<file path="config.mk">
export PLATFORM = asap7
export DESIGN_NAME = memory_arbiter
export DESIGN_NICKNAME = d
export VERILOG_FILES = /design/src/rtl/memory_arbiter_pkg.sv /design/src/rtl/memory_arbiter.sv
export SDC_FILE = /design/constraint.sdc
export NUM_CORES = 1
export LEC_CHECK = 0
export BUFFER_PORTS_ARGS = -buffer_cell BUFx2_ASAP7_75t_R
export CORE_MARGIN = 0.75
export CORE_UTILIZATION = 38
export CORNER = WC
export CTS_BUF_LIST = BUFx4_ASAP7_75t_R BUFx8_ASAP7_75t_R
export CTS_CLUSTER_SIZE = 28
export DETAILED_ROUTE_END_ITERATION = 10
export HOLD_SLACK_MARGIN = 8.0
export PLACE_DENSITY = 0.61
export SETUP_SLACK_MARGIN = 50.0
export SLEW_MARGIN = 5
export SYNTH_ARGS = -nofsm -noshare
export SYNTH_HDL_FRONTEND = slang
export SYNTH_SLANG_ARGS = --single-unit
</file>
<file path="constraint.sdc">
# times in ps, capacitances in fF
create_clock -name clk -period 450 [get_ports clk]
set_input_delay 45 -clock clk [delete_from_list [all_inputs] [get_ports clk]]
set_output_delay 45 -clock clk [all_outputs]
set_load 2 [all_outputs]
</file>
<file path="src/rtl/memory_arbiter_pkg.sv">
// Shared encodings for the instruction/data memory arbiter.
// The request, memory-status and arbiter-status codes are common to both caches and main memory.
package memory_arbiter_pkg;

  localparam int ADDR_WIDTH_DEF   = 17;
  localparam int DATA_LEN_DEF     = 32;
  localparam int STARVE_LIMIT_DEF = 4;

  localparam logic [1:0] MEM_NOP   = 2'd0;
  localparam logic [1:0] MEM_READ  = 2'd1;
  localparam logic [1:0] MEM_WRITE = 2'd2;

  localparam logic [1:0] MEM_INST_FINISHED = 2'd1;
  localparam logic [1:0] MEM_DATA_FINISHED = 2'd2;

  localparam logic [1:0] ARB_RESTING  = 2'd0;
  localparam logic [1:0] ARB_WAITING  = 2'd1;
  localparam logic [1:0] ARB_BUSY     = 2'd2;
  localparam logic [1:0] ARB_FINISHED = 2'd3;

  typedef enum logic [1:0] {
    IDLE       = 2'd0,
    GRANT_INST = 2'd1,
    GRANT_DATA = 2'd2
  } arb_state_e;

endpackage

</file>
<file path="src/rtl/memory_arbiter.sv">
// Shares the main-memory port between the I-cache and D-cache, one transaction at a time.
// Data side wins ties unless the instruction side has been passed over STARVE_LIMIT times in a row.
module memory_arbiter
  import memory_arbiter_pkg::*;
#(
  parameter int ADDR_WIDTH   = ADDR_WIDTH_DEF,
  parameter int DATA_LEN     = DATA_LEN_DEF,
  parameter int STARVE_LIMIT = STARVE_LIMIT_DEF
) (
  input  logic                  clk,
  input  logic                  rstn,
  input  logic [1:0]            inst_vis_signal,
  input  logic [ADDR_WIDTH-1:0] inst_vis_addr,
  output logic [DATA_LEN-1:0]   inst_mem_data,
  output logic [1:0]            inst_mem_status,
  input  logic [1:0]            data_vis_signal,
  input  logic [ADDR_WIDTH-1:0] data_vis_addr,
  input  logic [DATA_LEN-1:0]   data_write_data,
  output logic [DATA_LEN-1:0]   data_mem_data,
  output logic [1:0]            data_mem_status,
  output logic [1:0]            mem_vis_signal,
  output logic [ADDR_WIDTH-1:0] mem_vis_addr,
  output logic [DATA_LEN-1:0]   mem_write_data,
  input  logic [DATA_LEN-1:0]   mem_data,
  input  logic [1:0]            mem_status
);

  localparam int STREAK_W = $clog2(STARVE_LIMIT + 1);
  localparam logic [STREAK_W-1:0] STREAK_MAX = STREAK_W'(STARVE_LIMIT);

  arb_state_e            state, state_next;
  logic [STREAK_W-1:0]   streak, streak_next;
  logic [1:0]            mem_vis_signal_next;
  logic [ADDR_WIDTH-1:0] mem_vis_addr_next;
  logic [DATA_LEN-1:0]   mem_write_data_next;
  logic [DATA_LEN-1:0]   inst_mem_data_next, data_mem_data_next;
  logic [1:0]            inst_mem_status_next, data_mem_status_next;
  logic                  inst_req, data_req;

  assign inst_req = (inst_vis_signal != MEM_NOP);
  assign data_req = (data_vis_signal != MEM_NOP);

  function automatic logic pick_inst(input logic i_req, input logic d_req, input logic starved);
    return i_req && (!d_req || starved);
  endfunction

  always_comb begin
    state_next           = state;
    streak_next          = streak;
    mem_vis_signal_next  = mem_vis_signal;
    mem_vis_addr_next    = mem_vis_addr;
    mem_write_data_next  = mem_write_data;
    inst_mem_data_next   = inst_mem_data;
    data_mem_data_next   = data_mem_data;
    inst_mem_status_next = inst_mem_status;
    data_mem_status_next = data_mem_status;

    case (state)
      IDLE: begin
        mem_vis_signal_next  = MEM_NOP;
        inst_mem_status_next = ARB_RESTING;
        data_mem_status_next = ARB_RESTING;
        if (inst_req || data_req) begin
          if (pick_inst(inst_req, data_req, streak == STREAK_MAX)) begin
            state_next           = GRANT_INST;
            mem_vis_signal_next  = MEM_READ;
            mem_vis_addr_next    = inst_vis_addr;
            streak_next          = '0;
            inst_mem_status_next = ARB_BUSY;
            data_mem_status_next = data_req ? ARB_WAITING : ARB_RESTING;
          end else begin
            state_next           = GRANT_DATA;
            mem_vis_signal_next  = (data_vis_signal == MEM_WRITE) ? MEM_WRITE : MEM_READ;
            mem_vis_addr_next    = data_vis_addr;
            mem_write_data_next  = data_write_data;
            data_mem_status_next = ARB_BUSY;
            inst_mem_status_next = inst_req ? ARB_WAITING : ARB_RESTING;
            // Streak only grows while the I-cache is actually being passed over.
            if (!inst_req)
              streak_next = '0;
            else if (streak != STREAK_MAX)
              streak_next = streak + STREAK_W'(1);
          end
        end
      end

      GRANT_INST: begin
        data_mem_status_next = data_req ? ARB_WAITING : ARB_RESTING;
        if (mem_status == MEM_INST_FINISHED) begin
          inst_mem_data_next   = mem_data;
          inst_mem_status_next = ARB_FINISHED;
          mem_vis_signal_next  = MEM_NOP;
          state_next           = IDLE;
        end else if (!inst_req) begin
          inst_mem_status_next = ARB_RESTING;
          mem_vis_signal_next  = MEM_NOP;
          state_next           = IDLE;
        end
      end

      GRANT_DATA: begin
        inst_mem_status_next = inst_req ? ARB_WAITING : ARB_RESTING;
        // A finish takes precedence over a same-cycle abort so returned data is never lost.
        if (mem_status == MEM_DATA_FINISHED) begin
          data_mem_data_next   = mem_data;
          data_mem_status_next = ARB_FINISHED;
          mem_vis_signal_next  = MEM_NOP;
          state_next           = IDLE;
        end else if (!data_req) begin
          data_mem_status_next = ARB_RESTING;
          mem_vis_signal_next  = MEM_NOP;
          state_next           = IDLE;
        end
      end

      default: begin
        state_next          = IDLE;
        mem_vis_signal_next = MEM_NOP;
      end
    endcase
  end

  always_ff @(posedge clk) begin
    if (!rstn) begin
      state           <= IDLE;
      streak          <= '0;
      mem_vis_signal  <= MEM_NOP;
      mem_vis_addr    <= '0;
      mem_write_data  <= '0;
      inst_mem_data   <= '0;
      data_mem_data   <= '0;
      inst_mem_status <= ARB_RESTING;
      data_mem_status <= ARB_RESTING;
    end else begin
      state           <= state_next;
      streak          <= streak_next;
      mem_vis_signal  <= mem_vis_signal_next;
      mem_vis_addr    <= mem_vis_addr_next;
      mem_write_data  <= mem_write_data_next;
      inst_mem_data   <= inst_mem_data_next;
      data_mem_data   <= data_mem_data_next;
      inst_mem_status <= inst_mem_status_next;
      data_mem_status <= data_mem_status_next;
    end
  end

endmodule

</file>
==> results of run 1 <==
logic make-up (layout without fill, tap and decap cells):
family                    count (synthesis)  in the layout
buffers and inverters                   271            566
AOI/OAI and AO/OA                       153            153
and+or+nand+nor                         143            143
DFF                                     124            124
xor gates and xnor gates                  2              2
flip-flops by register name, summed over array words and instances, names as in the netlist:
name and cells:
mem_vis_addr 17, mem_write_data 32, inst_mem_data 32, inst_mem_status 2, data_mem_data 32, state 2, streak 3, data_mem_status 2
mem_vis_signal 2
Yosys cell counts, types with 2 or more instances:
cell type | n | area share, %
OA21x2 | 6 | 0.71
BUFx12f | 3 | 0.91
OA211x2 | 101 | 14
OR2x2 | 35 | 3.6
AND2x2 | 6 | 0.61
INVx1 | 128 | 6.5
AND3x1 | 18 | 1.8
AO22x1 | 8 | 1.2
BUFx2 | 62 | 5.3
AO21x1 | 19 | 1.9
NAND2x1 | 71 | 7.2
AO22x2 | 10 | 1.7
DFFHQNx1 | 124 | 42
NOR2x1 | 6 | 0.61
OR3x1 | 2 | 0.20
BUFx6f | 17 | 2.9
BUFx3 | 47 | 4.8
OAI21x1 | 2 | 0.27
AO32x1 | 3 | 0.41
BUFx4f | 13 | 1.8
cell usage in the layout (no fill, tap or decap), types with 4 or more instances in the layout:
master | netlist | final
NAND2x1 | 71 | 70
OR2x2 | 35 | 35
AND2x2 | 6 | 5
INVx1 | 128 | 128
NOR2x1 | 6 | 5
DFFHQNx1 | 124 | 123
INVx2 | 1 | 5
AND3x1 | 18 | 18
BUFx4 | 0 | 4
BUFx2 | 62 | 396
OA211x2 | 101 | 101
OA21x2 | 6 | 6
BUFx8 | 0 | 19
AO22x1 | 8 | 8
AO21x1 | 19 | 19
AO22x2 | 10 | 10
repair_timing:
action,in CTS,in global routing
pin swaps,0,0
endpoints found under the hold margin,83,11
resized for setup,0,5
endpoints found under the setup margin,14,102
hold buffers,151,11
setup buffers,0,4
layer usage:
| layer | global-route usage (%) | wire, um | vias to the layer above |
|---|---|---|---|
| M1 | - | - | 2692 |
| M2 | 17.7 | 736 | 3323 |
| M3 | 15.8 | 853 | 416 |
| M4 | 3.19 | 147 | 149 |
| M5 | 2.72 | 89 | 0 |
| M6 | 0 | 0 | 0 |
| M7 | 0 | 0 | - |
power by group:
group | switching, mW | internal (mW) | total, mW | leakage, nW
registers | 0.0103 | 0.286 | 0.297 | 333
logic | 0.0639 | 0.0752 | 0.140 | 1050
clock network | 0.100 | 0.128 | 0.229 | 79.7
cell type report:
type                            count  area share, %
Timing Repair Buffer              405           27.1
Tap cell                          110           2.91
Clock buffer                       22           3.29
Inverter                          129           5.13
Multi-Input combinational cell    298           28.1
Clock inverter                     10          0.714
Sequential cell                   124           32.8
worst max-delay path: cells and delay by family (launching register included):
| family | cells | cell delay (ps) |
|---|---|---|
| AOI/OAI and AO/OA | 1 | 52 |
| DFF | 1 | 116 |
| buffers and inverters | 1 | 73 |
| and+or+nand+nor | 2 | 128 |
worst paths after layout:
check / from / to / slack, ps / cells after the start
setup / recovery: state[1] / data_mem_data[21] / 59 / 4
hold / removal: inst_vis_addr[0] / mem_vis_addr[0] / 14 / 4
setup reg to reg: state[1] / data_mem_data[21] / 59 / 4
hold reg to reg: mem_vis_addr[9] / mem_vis_addr[9] / 98 / 2
per-stage QoR:
| step | power (mW) | hold WS [ps] | setup slack, ps | instances |
|---|---|---|---|---|
| 4_1_cts | 0.668 | 8.08 | 47.4 | 1083 |
| 5_1_grt | 0.688 | 8.10 | 49.5 | 1098 |
| 3_5_place_dp | 0.425 | 97.6 | 47.9 | 900 |
| 6_report | 0.666 | 14.2 | 59.4 | 1098 |
| 2_1_floorplan | 0.414 | 62.7 | 64.4 | 693 |
| 3_3_place_gp | 0.425 | 98.2 | 55.8 | 900 |
==> metrics.md, run 1 <==
| Metric | Value |
|---|---|
| Vias | `6,580` |
| Slowest cell on the critical path | `DFFHQNx2` |
| DR iter-0 viols | `157` |
| Fin crit share | `86.8%` |
| CP Class | `flop to flop` |
| Worst-Margin Slew | `149 ps` |
| Flops & latches, synth | `124` |
| Vias per std cell | `5.99` |
| Worst Clk Skew | `7.70 ps` |
| Adder-cell share of the synthesized area | `0%` |
| Final-layout fill cell count | `1,144` |
| WL final | `1830 um` |
| Fin Setup TNS | `0 ps` |
| Syn-to-layout area delta | `28.2%` |
| Chip Width | `16.5 um` |
| Slew margin rel. | `53.5%` |
| Largest net degree at the start of global routing | `81` |
| Worst-path clk slew | `24 ps` |
| Final Hold Fails | `0` |
| Post-DP Area | `93.6 um2` |
| Synth unique cells | `32` |
| CP max FO | `32` |
| Crit path largest cell delay | `116 ps` |
| Number of routed nets with antenna violations | `0` |
| Post-Syn Area | `86.1 um2` |
| VDD IR-drop max | `0.00226 V` |
| Syn Area/Cell | `0.124 um2` |
| Detailed Place HPWL | `1220 um` |
| Full die area | `274 um2` |
| First-pass GRT wire length | `2950 um` |
| Core Util, Final | `49.5%` |
| Core area | `223 um2` |
| Fmax | `2560 MHz` |
| CTS buffer count | `17` |
| Final slew viol count | `0` |
| Vias in the first global route | `6,387` |
| Clock root buffer | `BUFx4` |
| Warnings, synthesis | `1` |
| WL per Instance | `1.66 um` |
| Worst path cell trace | `OR4x2, BUFx4, OR2x2, OA211x2` |
| Critical Path RT | `552 ps` |
| RSZ-0062 raised after global routing | `no` |
| Leak | `1460 nW` |
| Compound-Gate Fraction of Synth Area | `20.7%` |
| Post-synthesis xor/xnor area fraction | `0.373%` |
| Placer Congestion | `0.553` |
| CTS tree | `done` |
| Outcome | `completed` |
| Post-Synthesis Cells | `693` |
| DRC violation count after routing | `0` |
| Sequential area share after synthesis | `42.0%` |
| Register area | `36.2 um2` |
| Share of cells above drive strength 1 | `61.2%` |
| Gr ovfl total | `0` |
| Largest family of logic cells by synthesized area | `buffers and inverters` |
| Worst path arrival time | `493 ps` |
| CTS Sinks | `124` |
| CP startpoint kind | `flop` |
| Final nets | `1,081` |
| Max-Cap Viols | `0` |
| Post-Syn Nets | `799` |
| Area of the multi-input gates | `31.0 um2` |
| DR pass1 iterations | `4` |
| Diodes inserted | `0` |
| Site Rows | `55` |
| Simple-gate portion of the synthesized area | `14.8%` |
| Worst skew pair latency | `113 ps` |
| Hold Crit Class | `input pin to flop` |
| Main synth FF type | `DFFHQNx1` |
| Crit path time final | `391 ps` |
| Fin area | `110 um2` |
| # IOs | `225` |
| Final setup viols | `0` |
| CP Capture Type | `flop` |
| H-tree depth | `4` |
| Ys async rst share | `0%` |
| Initial Util | `38.6%` |
| Number of port buffers | `224` |
| Gr usage total | `8.05%` |
| Max clock buf depth | `2` |
| Pwr dens | `6030 mW/mm2` |
| Height of the die | `16.5 um` |
Note: power is estimated with default switching activity, not from simulation.
==> inputs of run 2 (changes only) <==
==> constraint.sdc (replaced) <==
# times in ps, capacitances in fF
create_clock -name clk -period 450 [get_ports clk]
set_input_delay 135 -clock clk [delete_from_list [all_inputs] [get_ports clk]]
set_output_delay 135 -clock clk [all_outputs]
set_load 2 [all_outputs]
==> run 2 against run 1 <==
Cell count fell by 10%; critical path type is now flop to primary output; core utilization fell by 3.4 points; sequential share of layout area rose by 2.4 points; die area did not move; wire length fell by 5.9%; hold slack improved by 58 ps; largest cell class unchanged; sequential cell count did not move; largest power group unchanged; sequential power barely moved; non-clock buffer count fell by 111; total power fell by 2.7%; combinational power fell by 6%; via count fell by 9.0%.
==> metrics.md, run 2 (synthesized netlist as in run 1, its figures left out) <==
| Metric | Value |
|---|---|
| Outcome | `completed` |
| Hold Crit Class | `input pin to flop` |
| Leak | `1410 nW (-3.4%)` |
| Full die area | `274 um2 (unchanged)` |
| Worst path cell trace | `INVx1, BUFx3` |
| Largest net degree at the start of global routing | `65 (-20%)` |
| CTS buffer count | `17 (unchanged)` |
| Max-Cap Viols | `0 (unchanged)` |
| Worst path arrival time | `254 ps (-239 ps)` |
| Share of cells above drive strength 1 | `56.3% (-4.9 points)` |
| Worst Clk Skew | `6.10 ps (-1.60 ps)` |
| Detailed Place HPWL | `1240 um (+2.0%)` |
| Gr usage total | `7.50% (-0.55 points)` |
| Crit path largest cell delay | `85 ps (-30 ps)` |
| Number of routed nets with antenna violations | `0 (unchanged)` |
| RSZ-0062 raised after global routing | `yes` |
| Critical Path RT | `315 ps (-237 ps)` |
| Commonest non-fill, non-tap cells in the layout | `BUFx2 (248), INVx1 (126), DFFHQNx1 (123), OA211x2 (101), NAND2x1 (71)` |
| Final setup viols | `0 (unchanged)` |
| First-pass GRT wire length | `2700 um (-8.4%)` |
| Placer Congestion | `0.544 (-1.6%)` |
| Final-layout fill cell count | `1,173 (+2.5%)` |
| Final slew viol count | `0 (unchanged)` |
| Worst skew pair latency | `111 ps (-2 ps)` |
| WL final | `1720 um (-5.9%)` |
| CP Class | `flop to primary output` |
| Fin crit share | `86.3% (-0.46 points)` |
| DR iter-0 viols | `94 (-40%)` |
| Chip Width | `16.5 um (unchanged)` |
| Core Util, Final | `46.1% (-3.4 points)` |
| Vias in the first global route | `5,689 (-11%)` |
| Worst-Margin Slew | `111 ps (-38.2 ps)` |
| Clock root buffer | `BUFx4` |
| Vias | `5,989 (-9.0%)` |
| CTS tree | `done` |
| Pwr dens | `6300 mW/mm2 (+4.4%)` |
| VDD IR-drop max | `0.00183 V (-19%)` |
| Final Hold Fails | `0 (unchanged)` |
| WL per Instance | `1.74 um (+4.7%)` |
| Worst-path clk slew | `24 ps (about the same)` |
| Slew margin rel. | `65.4% (+12 points)` |
| H-tree depth | `4 (unchanged)` |
| CP max FO | `2 (-94%)` |
| Number of port buffers | `224 (unchanged)` |
| DR pass1 iterations | `4 (unchanged)` |
| Slowest cell on the critical path | `DFFHQNx1` |
| CTS Sinks | `124 (unchanged)` |
| Height of the die | `16.5 um (unchanged)` |
| Commonest non-fill, non-tap cell in the layout | `BUFx2` |
| # IOs | `225 (unchanged)` |
| Core area | `223 um2 (unchanged)` |
| CP Capture Type | `primary output` |
| Initial Util | `38.6% (unchanged)` |
| Final nets | `970 (-10%)` |
| DRC violation count after routing | `0 (unchanged)` |
| Site Rows | `55 (unchanged)` |
| Max clock buf depth | `2 (unchanged)` |
| Diodes inserted | `0 (unchanged)` |
| Syn-to-layout area delta | `19.4%` |
| Vias per std cell | `6.07 (+1.3%)` |
| CP startpoint kind | `flop` |
| Gr ovfl total | `0 (unchanged)` |
| Hold-fix buffers at CTS | `0 (-100%)` |
| Crit path time final | `389 ps (-2.06 ps)` |
| Fmax | `2570 MHz (+0.53%)` |
| Fin Setup TNS | `0 ps (unchanged)` |
| Largest registers | `data_mem_data (32), inst_mem_data (32), mem_write_data (32)` |
[run 2: power breakdown]
group          internal (mW)  switching (mW)  total, mW  leakage [nW]
Clock                  0.112           0.108      0.221          74.8
Combinational         0.0692          0.0608      0.131          1000
Sequential             0.286         0.00938      0.296           333
[run 2: critical path, delay by kind of cell (launching register included)]
family / cells / cell delay, ps
buf+inv: 2 / 56
flops: 1 / 85
[run 2: stage by stage]
| step | power, mW | hold WS (ps) | std cells | setup WS [ps] | cell area (um2) |
|---|---|---|---|---|---|
| global route | 0.670 | 59.9 | 987 | 42.7 | 103 |
| global placement | 0.429 | 97.8 | 914 | -13.4 | 95.1 |
| detailed placement | 0.429 | 97.3 | 914 | -13.3 | 95.1 |
| finish | 0.647 | 71.7 | 987 | 61.4 | 103 |
| CTS | 0.646 | 65.6 | 946 | 50.6 | 99.3 |
| floorplan | 0.416 | 104 | 693 | 15.8 | 86.8 |
[run 2: path summary, 6_finish.rpt]
path / from / endpoint / slack (ps) / cells after the start
max reg2reg: state[1] / inst_mem_data[23] / 66 / 5
min reg2reg: mem_vis_addr[5] / mem_vis_addr[5] / 98 / 2
min: data_write_data[22] / mem_write_data[22] / 72 / 2
max: inst_mem_data[27] / inst_mem_data[27] / 61 / 2
[run 2: layout make-up]
cell class	instances	area (um2)	area share, %
clock buffer	18	3.00	2.92
tap	110	3.21	3.12
sequential	124	36.2	35.2
timing repair buffer	294	22.6	22.0
clock inverter	14	1.18	1.15
inverter	129	5.70	5.55
multi-input combinational	298	30.9	30.1
[run 2: per-layer routing]
metal  routed length (um)  global-route usage [%]  part of all wire (%)  vias to the layer above
M7                      0                       0                     0                        -
M5                     96                    3.02                   5.6                        2
M4                    159                    3.70                   9.2                      148
M3                    771                    13.5                    45                      359
M1                      -                       -                     -                     2470
M2                    692                    16.8                    40                     3010
M6                      0                       0                     0                        0
[run 2: timing repair]
action                     in CTS  in global routing
gates cloned                    0                  0
setup buffers                   0                 41
setup endpoints to repair      17                 59
gates resized for setup         1                 29
